===== src/rtl/if_fetch_unit.sv =====
// Instruction-fetch stage: one outstanding imem request, IF/ID register with a
// one-entry hold buffer for stalls, and drop-on-flush for redirected fetches.
module if_fetch_unit #(
  parameter logic [31:0] NOP_INSTR = 32'h0000_0013,
  parameter logic [31:0] PC_STEP   = 32'd4
) (
  input  logic        clk,
  input  logic        reset,
  input  logic [31:0] pc_i,
  output logic [31:0] pre_pc_o,
  output logic        fetch_stall_o,
  output logic        imem_req_o,
  output logic [31:0] imem_addr_o,
  input  logic        imem_gnt_i,
  input  logic        imem_rvalid_i,
  input  logic [31:0] imem_rdata_i,
  input  logic        if_id_stall_i,
  input  logic        if_id_flush_i,
  output logic        if_id_valid_o,
  output logic [31:0] if_id_pc_o,
  output logic [31:0] if_id_pc_next_o,
  output logic [31:0] if_id_instr_o,
  output logic        if_id_misalign_o
);

  localparam logic [1:0] S_REQ  = 2'd0;
  localparam logic [1:0] S_RESP = 2'd1;
  localparam logic [1:0] S_HOLD = 2'd2;
  localparam logic [1:0] S_DROP = 2'd3;

  logic [1:0]  state, state_nxt;
  logic [31:0] req_pc;
  logic        req_mis;
  logic [31:0] hold_data;
  logic        hold_vld;
  logic        deliver_resp, deliver_hold, deliver;
  logic [31:0] deliver_data;

  assign pre_pc_o    = pc_i + PC_STEP;
  assign imem_req_o  = (state == S_REQ) && !reset;
  assign imem_addr_o = {pc_i[31:2], 2'b00};

  // Flush outranks both delivery paths so a redirect never lets a stale instruction through.
  assign deliver_resp  = (state == S_RESP) && imem_rvalid_i && !if_id_stall_i && !if_id_flush_i;
  assign deliver_hold  = (state == S_HOLD) && hold_vld && !if_id_stall_i && !if_id_flush_i;
  assign deliver       = deliver_resp || deliver_hold;
  assign deliver_data  = deliver_hold ? hold_data : imem_rdata_i;
  assign fetch_stall_o = !(deliver || if_id_flush_i);

  always_comb begin
    state_nxt = state;
    case (state)
      S_REQ:  if (imem_gnt_i) state_nxt = if_id_flush_i ? S_DROP : S_RESP;
      S_RESP: begin
        if (imem_rvalid_i) begin
          if (if_id_flush_i || !if_id_stall_i) state_nxt = S_REQ;
          else                                 state_nxt = S_HOLD;
        end else if (if_id_flush_i) begin
          state_nxt = S_DROP;
        end
      end
      S_HOLD: if (if_id_flush_i || !if_id_stall_i) state_nxt = S_REQ;
      S_DROP: if (imem_rvalid_i) state_nxt = S_REQ;
      default: state_nxt = S_REQ;
    endcase
  end

  always_ff @(posedge clk or posedge reset) begin
    if (reset) begin
      state     <= S_REQ;
      req_pc    <= '0;
      req_mis   <= 1'b0;
      hold_data <= '0;
      hold_vld  <= 1'b0;
    end else begin
      state <= state_nxt;
      if (state == S_REQ && imem_gnt_i) begin
        req_pc  <= pc_i;
        req_mis <= |pc_i[1:0];
      end
      if (state == S_RESP && imem_rvalid_i && if_id_stall_i && !if_id_flush_i) begin
        hold_data <= imem_rdata_i;
        hold_vld  <= 1'b1;
      end else if (state == S_HOLD && (deliver_hold || if_id_flush_i)) begin
        hold_vld  <= 1'b0;
      end
    end
  end

  always_ff @(posedge clk or posedge reset) begin
    if (reset) begin
      if_id_valid_o    <= 1'b0;
      if_id_pc_o       <= '0;
      if_id_pc_next_o  <= '0;
      if_id_instr_o    <= NOP_INSTR;
      if_id_misalign_o <= 1'b0;
    end else if (if_id_flush_i) begin
      if_id_valid_o    <= 1'b0;
      if_id_instr_o    <= NOP_INSTR;
      if_id_misalign_o <= 1'b0;
    end else if (deliver) begin
      if_id_valid_o    <= 1'b1;
      if_id_pc_o       <= req_pc;
      if_id_pc_next_o  <= req_pc + PC_STEP;
      if_id_instr_o    <= deliver_data;
      if_id_misalign_o <= req_mis;
    end
  end

endmodule

===== config.mk =====
export PLATFORM = ihp-sg13g2
export DESIGN_NAME = if_fetch_unit
export DESIGN_NICKNAME = d
export VERILOG_FILES = /design/src/rtl/if_fetch_unit.sv
export SDC_FILE = /design/constraint.sdc
export NUM_CORES = 1
export LEC_CHECK = 0
export ABC_AREA = 1
export BUFFER_PORTS_ARGS = -buffer_cell sg13g2_buf_2
export CAP_MARGIN = 20
export CORE_UTILIZATION = 54
export CTS_BUF_LIST = sg13g2_buf_8
export DETAILED_ROUTE_END_ITERATION = 10
export HOLD_SLACK_MARGIN = 0.05
export PLACE_DENSITY = 0.94
export SLEW_MARGIN = 20
export SYNTH_ARGS = -nofsm -noshare
export SYNTH_HDL_FRONTEND = slang
export SYNTH_SLANG_ARGS = --single-unit

===== constraint.sdc =====
create_clock -name clk -period 4.2 [get_ports clk]
set_input_delay 0.84 -clock clk [delete_from_list [all_inputs] [get_ports clk]]
set_output_delay 0.84 -clock clk [all_outputs]
set_load 0.005 [all_outputs]

===== ihp-sg13g2_excerpts/config.mk =====
# Excerpt of ihp-sg13g2/config.mk
# A value set with ?= is a default, which the design's own settings replace.
export DONT_USE_CELLS += \
sg13g2_lgcp_1 \
sg13g2_sighold \
sg13g2_slgcp_1 \
sg13g2_dfrbp_2
export IO_PLACER_V ?= Metal2
export IO_PLACER_H ?= Metal3
export MIN_ROUTING_LAYER    ?= Metal2
export MAX_ROUTING_LAYER    ?= Metal5

===== ihp-sg13g2_excerpts/tech.lef =====
# Excerpt of ihp-sg13g2/lef/sg13g2_tech.lef
LAYER Metal2
  TYPE ROUTING ;
  DIRECTION VERTICAL ;
  PITCH 0.48 ;
  WIDTH 0.20 ;
END Metal2
LAYER Metal3
  TYPE ROUTING ;
  DIRECTION HORIZONTAL ;
  PITCH 0.42 ;
  WIDTH 0.20 ;
END Metal3
LAYER Metal4
  TYPE ROUTING ;
  DIRECTION VERTICAL ;
  PITCH 0.48 ;
  WIDTH 0.20 ;
END Metal4
LAYER Metal5
  TYPE ROUTING ;
  DIRECTION HORIZONTAL ;
  PITCH 0.42 ;
  WIDTH 0.20 ;
END Metal5
# Excerpt of ihp-sg13g2/lef/sg13g2_stdcell.lef
SITE CoreSite
  CLASS CORE ;
  SIZE 0.48 BY 3.78 ;
END CoreSite

===== ihp-sg13g2_excerpts/setRC.tcl =====
# Excerpt of ihp-sg13g2/setRC.tcl
# Resistance in kohm and capacitance in pF, per um of wire. Final timing uses extracted values instead.
set_layer_rc -layer Metal2 -resistance 2.53519E-03 -capacitance 1.69121E-04
set_layer_rc -layer Metal3 -resistance 1.54329E-03 -capacitance 1.82832E-04
set_layer_rc -layer Metal4 -resistance 6.31424E-04 -capacitance 1.66454E-04
set_layer_rc -layer Metal5 -resistance 6.84051E-04 -capacitance 8.57431E-05
set_wire_rc -signal -resistance 2.07259E-03 -capacitance 1.73072E-04
set_wire_rc -clock -resistance 2.48603E-03 -capacitance 1.44812E-04

===== ihp-sg13g2_excerpts/cells.lib =====
/* Parts of the Liberty data used for synthesis and timing (excerpt, values as in the source).
   Cells: for some kinds of gate, the type with the most instances after synthesis. Some cells of
   the worst setup path after layout are included. Some of that path's arcs have their delay table,
   in full. Of an arc's conditions, only those that set its delay on the path are kept. Other cells,
   attributes and tables are omitted. */
/* ihp-sg13g2/lib/sg13g2_stdcell_typ_1p20V_25C.lib */
library (sg13g2_stdcell_typ_1p20V_25C) {
  delay_model : table_lookup;
  capacitive_load_unit (1,pf);
  leakage_power_unit : "1pW";
  time_unit : "1ns";
  voltage_unit : "1V";
  nom_temperature : 25;
  nom_voltage : 1.2;
  operating_conditions (sg13g2_stdcell_typ_1p20V_25C) {
    process : 1;
    temperature : 25;
    voltage : 1.2;
  }
  lu_table_template (TIMING_DELAY_7x7ds1) {
    variable_1 : input_net_transition;
    variable_2 : total_output_net_capacitance;
  }
  cell (sg13g2_dfrbpq_1) {
    area : 48.9888;
    cell_leakage_power : 510.516;
    pin (Q) {
      direction : "output";
      function : "IQ";
    }
    pin (CLK) {
      direction : "input";
      capacitance : 0.00276968;
      rise_capacitance : 0.00296935;
      fall_capacitance : 0.00253673;
    }
    pin (D) {
      direction : "input";
      capacitance : 0.00141962;
      rise_capacitance : 0.00140953;
      fall_capacitance : 0.00142972;
    }
    pin (RESET_B) {
      direction : "input";
      capacitance : 0.00508666;
      rise_capacitance : 0.00509659;
      fall_capacitance : 0.00507838;
    }
    ff (IQ,IQN) {
      clear : "RESET_B'";
      clocked_on : "CLK";
      next_state : "D";
    }
  }
  cell (sg13g2_inv_1) {
    area : 5.4432;
    cell_leakage_power : 63.0032;
    pin (Y) {
      direction : "output";
      function : "!(A)";
    }
    pin (A) {
      direction : "input";
      capacitance : 0.00286745;
      rise_capacitance : 0.0029192;
      fall_capacitance : 0.00281571;
    }
  }
  cell (sg13g2_nand2_1) {
    area : 7.2576;
    cell_leakage_power : 81.2456;
    pin (Y) {
      direction : "output";
      function : "!(A*B)";
    }
    pin (A) {
      direction : "input";
      capacitance : 0.00288593;
      rise_capacitance : 0.00292764;
      fall_capacitance : 0.00284422;
    }
    pin (B) {
      direction : "input";
      capacitance : 0.00297812;
      rise_capacitance : 0.00309603;
      fall_capacitance : 0.0028602;
    }
  }
  cell (sg13g2_nand4_1) {
    area : 10.8864;
    pin (Y) {
      direction : "output";
      function : "!(A*B*C*D)";
      timing () {
        related_pin : "A";
        timing_sense : negative_unate;
        timing_type : combinational;
        cell_fall (TIMING_DELAY_7x7ds1) {
          index_1 ("0.0186, 0.0966, 0.174, 0.3294, 0.6408, 1.263, 2.5074");
          index_2 ("0.001, 0.0234, 0.039, 0.0648, 0.108, 0.18, 0.3");
          values ( \
            "0.0571422, 0.23621, 0.358715, 0.560983, 0.899797, 1.46363, 2.40448", \
            "0.0832838, 0.269501, 0.392465, 0.595222, 0.934148, 1.49842, 2.43911", \
            "0.101703, 0.302745, 0.426483, 0.629321, 0.968394, 1.53301, 2.47339", \
            "0.128065, 0.362824, 0.492718, 0.69756, 1.03638, 1.60097, 2.54196", \
            "0.166688, 0.458366, 0.607765, 0.829731, 1.17673, 1.74079, 2.68016", \
            "0.222943, 0.598115, 0.783269, 1.04512, 1.43144, 2.02012, 2.9652", \
            "0.306275, 0.798252, 1.03454, 1.36326, 1.83016, 2.50546, 3.51282" \
          );
        }
      }
    }
    pin (A) {
      direction : "input";
      capacitance : 0.00287103;
      rise_capacitance : 0.00290247;
      fall_capacitance : 0.00283958;
    }
    pin (B) {
      direction : "input";
      capacitance : 0.00301034;
      rise_capacitance : 0.00310698;
      fall_capacitance : 0.00291369;
    }
    pin (C) {
      direction : "input";
      capacitance : 0.00302907;
      rise_capacitance : 0.00313842;
      fall_capacitance : 0.00291972;
    }
    pin (D) {
      direction : "input";
      capacitance : 0.00299934;
      rise_capacitance : 0.00312127;
      fall_capacitance : 0.00287742;
    }
  }
  cell (sg13g2_nor3_2) {
    area : 16.3296;
    pin (Y) {
      direction : "output";
      function : "!(A+B+C)";
      timing () {
        related_pin : "B";
        timing_sense : negative_unate;
        timing_type : combinational;
        cell_rise (TIMING_DELAY_7x7ds1) {
          index_1 ("0.0186, 0.0966, 0.174, 0.3294, 0.6408, 1.263, 2.5074");
          index_2 ("0.001, 0.0468, 0.078, 0.1296, 0.216, 0.36, 0.6");
          values ( \
            "0.0646975, 0.269395, 0.406645, 0.633352, 1.01275, 1.64505, 2.69874", \
            "0.0892436, 0.298488, 0.43628, 0.663492, 1.04352, 1.67575, 2.72967", \
            "0.103805, 0.324675, 0.46273, 0.689967, 1.07028, 1.70316, 2.75697", \
            "0.121817, 0.374676, 0.516109, 0.744561, 1.12484, 1.75806, 2.81241", \
            "0.144463, 0.459076, 0.61494, 0.853322, 1.23753, 1.87139, 2.92623", \
            "0.178861, 0.584793, 0.771326, 1.04058, 1.44919, 2.09473, 3.1501", \
            "0.233236, 0.762208, 1.00207, 1.33103, 1.8054, 2.50736, 3.5984" \
          );
        }
      }
    }
    pin (A) {
      direction : "input";
      capacitance : 0.00575969;
      rise_capacitance : 0.00569391;
      fall_capacitance : 0.00582547;
    }
    pin (B) {
      direction : "input";
      capacitance : 0.0057518;
      rise_capacitance : 0.00575015;
      fall_capacitance : 0.00575344;
    }
    pin (C) {
      direction : "input";
      capacitance : 0.00557185;
      rise_capacitance : 0.00574315;
      fall_capacitance : 0.00540054;
    }
  }
  cell (sg13g2_xnor2_1) {
    area : 14.5152;
    pin (Y) {
      direction : "output";
      function : "!(A^B)";
      timing () {
        related_pin : "B";
        timing_sense : positive_unate;
        timing_type : combinational;
        when : "A";
        cell_fall (TIMING_DELAY_7x7ds1) {
          index_1 ("0.0186, 0.0966, 0.174, 0.3294, 0.6408, 1.263, 2.5074");
          index_2 ("0.001, 0.0234, 0.039, 0.0648, 0.108, 0.18, 0.3");
          values ( \
            "0.0719399, 0.16319, 0.226812, 0.332832, 0.510714, 0.807499, 1.30246", \
            "0.103958, 0.197621, 0.261463, 0.36738, 0.544958, 0.841922, 1.3369", \
            "0.124748, 0.219568, 0.283388, 0.389361, 0.566959, 0.863857, 1.35867", \
            "0.154555, 0.252014, 0.315671, 0.421833, 0.598694, 0.895938, 1.39053", \
            "0.19492, 0.296388, 0.360298, 0.466335, 0.643191, 0.939194, 1.43381", \
            "0.244924, 0.354675, 0.419307, 0.524735, 0.701758, 0.997893, 1.49123", \
            "0.304219, 0.432399, 0.497355, 0.60497, 0.782212, 1.07803, 1.5721" \
          );
        }
      }
    }
    pin (A) {
      direction : "input";
      capacitance : 0.00562179;
      rise_capacitance : 0.00565498;
      fall_capacitance : 0.0055886;
    }
    pin (B) {
      direction : "input";
      capacitance : 0.00508831;
      rise_capacitance : 0.00510961;
      fall_capacitance : 0.00506701;
    }
  }
}

Word level (Yosys, flattened, before mapping)
Index checks and enable logic that the tools add are counted.
{"block": "totals", "latchBits": 0, "n_memories": 0, "romBits": 0, "elab_cells": 62, "reg_bits": 166, "output_inout_bits": 164, "mem_bits_rw": 0}
{"block": "op_classes", "add_sub_neg": 2, "reduce_logical": 25, "order_cmp": 0, "shifts": 0, "multipliers": 0, "muxes": 17, "bitwise_logic": 1, "n_div": 0, "eq_ne": 7}
{"cell": "2-to-1 mux 32 bit", "count": 3}
{"cell": "adder 32 x 3 -> 32 bit, second input constant", "count": 2}
{"cell": "2-to-1 mux 2 bit", "count": 7}
{"cell": "logical AND 1 bit", "count": 11}
{"cell": "case mux 2 bit (4 select lines)", "count": 1}
{"cell": "2-to-1 mux 1 bit", "count": 6}
{"cell": "== test 2 bit, second input constant", "count": 2}
{"cell": "logical NOT 1 bit", "count": 4}
{"cell": "logical OR 1 bit", "count": 4}
{"cell": "inequality test 2 bit, second input constant", "count": 2}
{"cell": "AND reduction 4 bit", "count": 1}
{"cell": "nonzero test 2 bit", "count": 2}
{"cell": "inequality test 3 bit, second input constant", "count": 1}
{"cell": "== test 2 x 1 -> 1 bit, second input constant", "count": 1}
{"cell": "logical NOT 2 bit", "count": 1}
{"cell": "inequality test 2 x 1 -> 1 bit, second input constant", "count": 1}
{"cell": "AND reduction 2 bit", "count": 1}
{"cell": "OR reduction 2 bit", "count": 1}
{"cell": "inverter 1 bit", "count": 1}

Logic depth before layout (Yosys ltp)
{"block": "logic_depth", "word_depth": 8, "ltp_mapped": 19, "depth_no_buf": 19}

Worst setup path after synthesis
Ideal clock, no wire load.
{"block": "synth_timing", "path_kind": "input-to-output", "start": "input pc_i[3]", "end": "output pre_pc_o[29]", "slack_ps": 726, "path_buffers": 0, "path_stages": 18, "arrival_time_ps": 2634, "cell_sequence": "nand2_2 nor2_2 nand2_2 nor2_2 nand2_2 nor2_2 nand2_2 nor2_2 nand2_2 nor3_2 nand4_1 nor2_2 nand3_1 nor3_2 nand4_1 nor3_2 nand2_1 xnor2_1"}
{"block": "synth_via", "elab_chain_cells": 1}
{"item": "start, declared", "line_no": "9", "rtl": "input logic [31:0] pc_i,"}
{"item": "adder 32 x 3 -> 32 bit", "line_no": "39", "rtl": "assign pre_pc_o = pc_i + PC_STEP;"}
{"item": "end, declared", "line_no": "10", "rtl": "output logic [31:0] pre_pc_o,"}
Every way passes these cells.

Worst setup path after layout
{"block": "layout_timing", "start": "input pc_i[2]", "end": "output pre_pc_o[31]"}
Same word-level chain as after synthesis.

The excerpt's cells in the synthesized netlist
{"lib_cell": "dfrbpq_1", "count": 164, "total_area_um2": 8034.2}
{"lib_cell": "nand2_1", "count": 139, "total_area_um2": 1008.8}
{"lib_cell": "inv_1", "count": 111, "total_area_um2": 604.2}
{"lib_cell": "xnor2_1", "count": 28, "total_area_um2": 406.4}
{"lib_cell": "nand4_1", "count": 14, "total_area_um2": 152.4}
{"lib_cell": "nor3_2", "count": 11, "total_area_um2": 179.6}
{"lib_cell": "other types (20)", "count": 406, "total_area_um2": 3666.8}
{"lib_cell": "all cells", "count": 873, "total_area_um2": 14052.5}

Worst setup path after layout, arc by arc
Loads are pin plus wire capacitance. Wire resistance can move a delay away from a plain table lookup.
{"block": "layout_path_start", "path_kind": "input-to-output", "input_arrival_ns": 0.8400}
{"lib_cell": "buf_2", "arc": "A to X", "edges": "rise to rise", "input_wire_delay_ns": 0.0000, "input_transition_ns": 0.0001, "load_cap_pF": 0.0230, "cell_delay_ns": 0.0806, "out_arrival_ns": 0.9206}
{"lib_cell": "nand2_2", "arc": "A to Y", "edges": "rise to fall", "input_wire_delay_ns": 0.0003, "input_transition_ns": 0.0558, "load_cap_pF": 0.0255, "cell_delay_ns": 0.0963, "out_arrival_ns": 1.0172}
{"lib_cell": "nor2_2", "arc": "B to Y", "edges": "fall to rise", "input_wire_delay_ns": 0.0008, "input_transition_ns": 0.0898, "load_cap_pF": 0.0121, "cell_delay_ns": 0.0897, "out_arrival_ns": 1.1076}
{"lib_cell": "nand2_2", "arc": "A to Y", "edges": "rise to fall", "input_wire_delay_ns": 0.0000, "input_transition_ns": 0.0754, "load_cap_pF": 0.0159, "cell_delay_ns": 0.0805, "out_arrival_ns": 1.1882}
{"lib_cell": "nor2_2", "arc": "B to Y", "edges": "fall to rise", "input_wire_delay_ns": 0.0000, "input_transition_ns": 0.0654, "load_cap_pF": 0.0126, "cell_delay_ns": 0.0829, "out_arrival_ns": 1.2712}
{"lib_cell": "nand2_2", "arc": "A to Y", "edges": "rise to fall", "input_wire_delay_ns": 0.0001, "input_transition_ns": 0.0738, "load_cap_pF": 0.0128, "cell_delay_ns": 0.0721, "out_arrival_ns": 1.3434}
{"lib_cell": "nor2_2", "arc": "B to Y", "edges": "fall to rise", "input_wire_delay_ns": 0.0001, "input_transition_ns": 0.0566, "load_cap_pF": 0.0139, "cell_delay_ns": 0.0840, "out_arrival_ns": 1.4274}
{"lib_cell": "nand2_2", "arc": "A to Y", "edges": "rise to fall", "input_wire_delay_ns": 0.0002, "input_transition_ns": 0.0774, "load_cap_pF": 0.0132, "cell_delay_ns": 0.0744, "out_arrival_ns": 1.5020}
{"lib_cell": "nor2_2", "arc": "B to Y", "edges": "fall to rise", "input_wire_delay_ns": 0.0001, "input_transition_ns": 0.0583, "load_cap_pF": 0.0125, "cell_delay_ns": 0.0800, "out_arrival_ns": 1.5821}
{"lib_cell": "nand2_2", "arc": "A to Y", "edges": "rise to fall", "input_wire_delay_ns": 0.0001, "input_transition_ns": 0.0723, "load_cap_pF": 0.0167, "cell_delay_ns": 0.0816, "out_arrival_ns": 1.6638}
{"lib_cell": "nor3_2", "arc": "B to Y", "edges": "fall to rise", "input_wire_delay_ns": 0.0001, "input_transition_ns": 0.0673, "load_cap_pF": 0.0155, "cell_delay_ns": 0.1456, "out_arrival_ns": 1.8095}
{"lib_cell": "nand4_1", "arc": "B to Y", "edges": "rise to fall", "input_wire_delay_ns": 0.0003, "input_transition_ns": 0.1308, "load_cap_pF": 0.0033, "cell_delay_ns": 0.1245, "out_arrival_ns": 1.9342}
{"lib_cell": "buf_2", "arc": "A to X", "edges": "fall to fall", "input_wire_delay_ns": 0.0000, "input_transition_ns": 0.0852, "load_cap_pF": 0.0140, "cell_delay_ns": 0.1097, "out_arrival_ns": 2.0439}
{"lib_cell": "nor2_2", "arc": "B to Y", "edges": "fall to rise", "input_wire_delay_ns": 0.0002, "input_transition_ns": 0.0352, "load_cap_pF": 0.0148, "cell_delay_ns": 0.0791, "out_arrival_ns": 2.1232}
{"lib_cell": "nand3_1", "arc": "B to Y", "edges": "rise to fall", "input_wire_delay_ns": 0.0002, "input_transition_ns": 0.0780, "load_cap_pF": 0.0104, "cell_delay_ns": 0.1328, "out_arrival_ns": 2.2562}
{"lib_cell": "nor3_2", "arc": "C to Y", "edges": "fall to rise", "input_wire_delay_ns": 0.0001, "input_transition_ns": 0.1098, "load_cap_pF": 0.0156, "cell_delay_ns": 0.1408, "out_arrival_ns": 2.3972}
{"lib_cell": "nand4_1", "arc": "A to Y", "edges": "rise to fall", "input_wire_delay_ns": 0.0002, "input_transition_ns": 0.1379, "load_cap_pF": 0.0032, "cell_delay_ns": 0.1124, "out_arrival_ns": 2.5098}
{"lib_cell": "buf_1", "arc": "A to X", "edges": "fall to fall", "input_wire_delay_ns": 0.0000, "input_transition_ns": 0.0903, "load_cap_pF": 0.0231, "cell_delay_ns": 0.1384, "out_arrival_ns": 2.6481}
{"lib_cell": "nor3_2", "arc": "B to Y", "edges": "fall to rise", "input_wire_delay_ns": 0.0006, "input_transition_ns": 0.0788, "load_cap_pF": 0.0228, "cell_delay_ns": 0.1827, "out_arrival_ns": 2.8314}
{"lib_cell": "nand2_1", "arc": "A to Y", "edges": "rise to fall", "input_wire_delay_ns": 0.0003, "input_transition_ns": 0.1742, "load_cap_pF": 0.0091, "cell_delay_ns": 0.1147, "out_arrival_ns": 2.9464}
{"lib_cell": "xnor2_1", "arc": "B to Y", "edges": "fall to fall", "input_wire_delay_ns": 0.0001, "input_transition_ns": 0.0867, "load_cap_pF": 0.0057, "cell_delay_ns": 0.1195, "out_arrival_ns": 3.0659}
{"lib_cell": "buf_2", "arc": "A to X", "edges": "fall to fall", "input_wire_delay_ns": 0.0000, "input_transition_ns": 0.0538, "load_cap_pF": 0.0087, "cell_delay_ns": 0.0878, "out_arrival_ns": 3.1538}
{"block": "layout_capture", "arrival_time_ns": 3.1539, "required_ns": 3.3600, "slack_ns": 0.2061}

==> flow_summary.json <==
{
  "track_usage_pct": 10.3,
  "grt_pass1_wl_mm": 46.1,
  "syn_to_final_growth_pct": 23.5,
  "start_kind": "input pin",
  "place.gp.congestion": 0.619,
  "worst-path-max-fanout": 5,
  "p_int_mw": 4.30,
  "wl_metal3_mm": 13.3,
  "htree_levels": 5,
  "ir_drop_mv": 8.66,
  "cellPowerDensity_nw_per_um2": 320,
  "syn_area_per_cell_sq_um": 16.1,
  "p_leak_nw": 651,
  "status": "finished, violations left",
  "critPathLaunch": "pc_i[2]",
  "highest_layer": "Metal4",
  "yosysMostFrequentCell": "dfrbpq_1",
  "synth_area_sq_um": 14100,
  "reg2reg_from": "req_pc[3]",
  "clock_sinks": 164,
  "min_path_cells": 2,
  "synth.area.top_cells": "dfrbpq_1, nand2_1, o21ai_1, inv_1, buf_1",
  "synth_top_cell_area_share_pct": 57.2,
  "io_pins": 234,
  "io_buffer_count": 231,
  "setup_viol": 0,
  "drt-vias-per-instance": 5.70,
  "vias": 6632,
  "synth_cells": 873,
  "dp_hpwl_mm": 23.0,
  "regToRegSetupSlack_ps": 1600,
  "finalCriticalPeriod_ps": 3990,
  "path_clk_slew_ps": 20,
  "finalSetupTns_ps": 0,
  "dr.pass1.iters": 4,
  "combPwrFrac_pct": 18.3,
  "ys_seq_area_share_pct": 57.2,
  "maxCapViolations": 0,
  "nets": 1231,
  "route.detailed.drc": 0,
  "die_area_sq_um": 38500,
  "crit_required_ps": 3360,
  "core-area_sq_um": 25500,
  "die_h_um": 196,
  "grt_pass1_vias": 6666,
  "clk_latency_ps": 300,
  "cp-endpoint": "pre_pc_o[31]",
  "wl_metal2_mm": 16.0,
  "hold_violations": 0,
  "fillCellCount": 1123,
  "synth_top_area_cell": "dfrbpq_1",
  "wl_mm": 30.0,
  "worstSetupEndpointType": "output pin",
  "tightest_slew_ps": 288,
  "overflow": 0,
  "drtIter0Drc": 345,
  "skew_ps": 6.89,
  "die_x_um": 196,
  "cts_inserted_buffers": 49,
  "postCtsResizedCells": 0,
  "violations": "max-fanout violations",
  "drive_gt1_share_pct": 26.1,
  "yosysWarnings": 1,
  "multi_input_area_sq_um": 4820,
  "rr_worst_depth": 13,
  "ant_nets": 0,
  "antennaDiodeCount": 0,
  "regToRegEndpoint": "if_id_pc_next_o[31]",
  "p_sw_share_pct": 22.6,
  "finalPower_mw": 5.56,
  "hold_ws_ps": 287,
  "criticalPathCategory": "in -> out",
  "power.share.sequential_pct": 58.0,
  "switchingPower_mw": 1.25,
  "period_share_pct": 95.1,
  "synthTopCellsByCount": "dfrbpq_1, nand2_1, inv_1",
  "cts_max_path_buffers": 3,
  "drv_fanout": 1,
  "nWellTaps": 0,
  "cts_root_buf": "buf_8",
  "cp.arrival_ps": 3150,
  "cts_tree": "done",
  "yosys_register_bits": 164,
  "hold_class": "reg -> reg",
  "start_util_pct": 55.0,
  "register_area_sq_um": 8030,
  "rows": 42,
  "maxSlewViolCount": 0,
  "fmax_mhz": 250,
  "metal4_length_um": 680,
  "relSlewSlack_pct": 88.5,
  "wl_per_cell_um": 25.8,
  "p_clk_share_pct": 23.7,
  "yosysUniqueCellTypes": 26,
  "antenna_found_initial": 0,
  "synth_ff_type": "dfrbpq_1",
  "grt_max_degree": 17
}
[worst max-delay path, stage by stage]
cell,delay [ps]
buf_2,80
nand2_2,100
nor2_2,90
nand2_2,80
nor2_2,80
nand2_2,70
nor2_2,80
nand2_2,70
nor2_2,80
nand2_2,80
nor3_2,150
nand4_1,120
buf_2,110
nor2_2,80
nand3_1,130
nor3_2,140
nand4_1,110
buf_1,140
nor3_2,180
nand2_1,110
xnor2_1,120
buf_2,90
[how the worst min path moves through the flow]
stage	start	to
detailed placement	if_id_instr_o[14]	if_id_instr_o[14]
floorplan	if_id_instr_o[0]	if_id_instr_o[0]
finish	if_id_instr_o[20]	if_id_instr_o[20]
CTS	if_id_instr_o[3]	if_id_instr_o[3]
global route	if_id_instr_o[1]	if_id_instr_o[1]
global placement	if_id_instr_o[25]	if_id_instr_o[25]
[cell usage in the layout, fill, tap and decap left out, drive strengths merged, types with 3 or more instances in the layout]
cell type	n
nor2	73
nand4	14
nor3	19
inv	115
nand2b	8
nand3	34
a21o	6
a21oi	56
dfrbpq	164
nand2	144
o21ai	108
xnor2	28
buf	364
nand3b	3
mux2	18
[what timing repair did]
action / 4_1_cts / 5_1_grt
hold buffers: 0 / 0
endpoints found under the setup margin: 0 / 3
setup buffers: 0 / 4
[cell type report]
cell class / instances / share of cell area, %
sequential: 164 / 46.3
inverter: 111 / 3.48
timing repair buffer: 315 / 15.6
tie: 2 / 0.0836
clock buffer: 49 / 6.66
clock inverter: 4 / 0.125
multi-input combinational: 518 / 27.8
[sequential cells by signal (all words and copies together) (netlist names)]
name / cells
req_mis: 1
if_id_instr_o: 32
if_id_pc_o: 32
hold_vld: 1
state: 2
req_pc: 32
if_id_misalign_o: 1
if_id_pc_next_o: 30
hold_data: 32
if_id_valid_o: 1
[cells by family after synthesis]
| logic type | synth area share (%) |
|---|---|
| AND/OR/NAND/NOR | 17.6 |
| buffers and inverters | 8.50 |
| AO/OA/AOI/OAI | 11.3 |
| flip-flops | 57.2 |
| XOR/XNOR | 3.10 |
| multiplexers | 2.34 |
| other | 0.0516 |
[stage by stage]
step                cell area (sq um)  worst slack [ps]  utilization [%]  std cells
floorplan                       14100               362                -        874
global placement                16100               251             63.2       1106
detailed placement              16100               169             63.2       1106
CTS                             17300               167             67.9       1159
global route                    17400             -33.1             68.0       1163
finish                          17400               206             68.0       1163
[power groups by stage]
stage                     Clock, mW  Combinational (mW)  Sequential, mW
after CTS                      1.33                1.02            3.23
final                          1.32                1.02            3.23
after floorplan                   0               0.557            3.19
after detailed placement          0                1.01            3.23
after global placement            0               0.975            3.22
after global routing           1.40                1.14            3.28
[per-layer routing]
| layer | vias up | global-route usage, % |
|---|---|---|
| Metal2 | 3016 | 25.9 |
| Metal4 | 0 | 0 |
| Metal5 | - | 0 |
| Metal3 | 133 | 16.4 |
| Metal1 | 3483 | - |
Note: power is estimated with default switching activity, not from simulation.
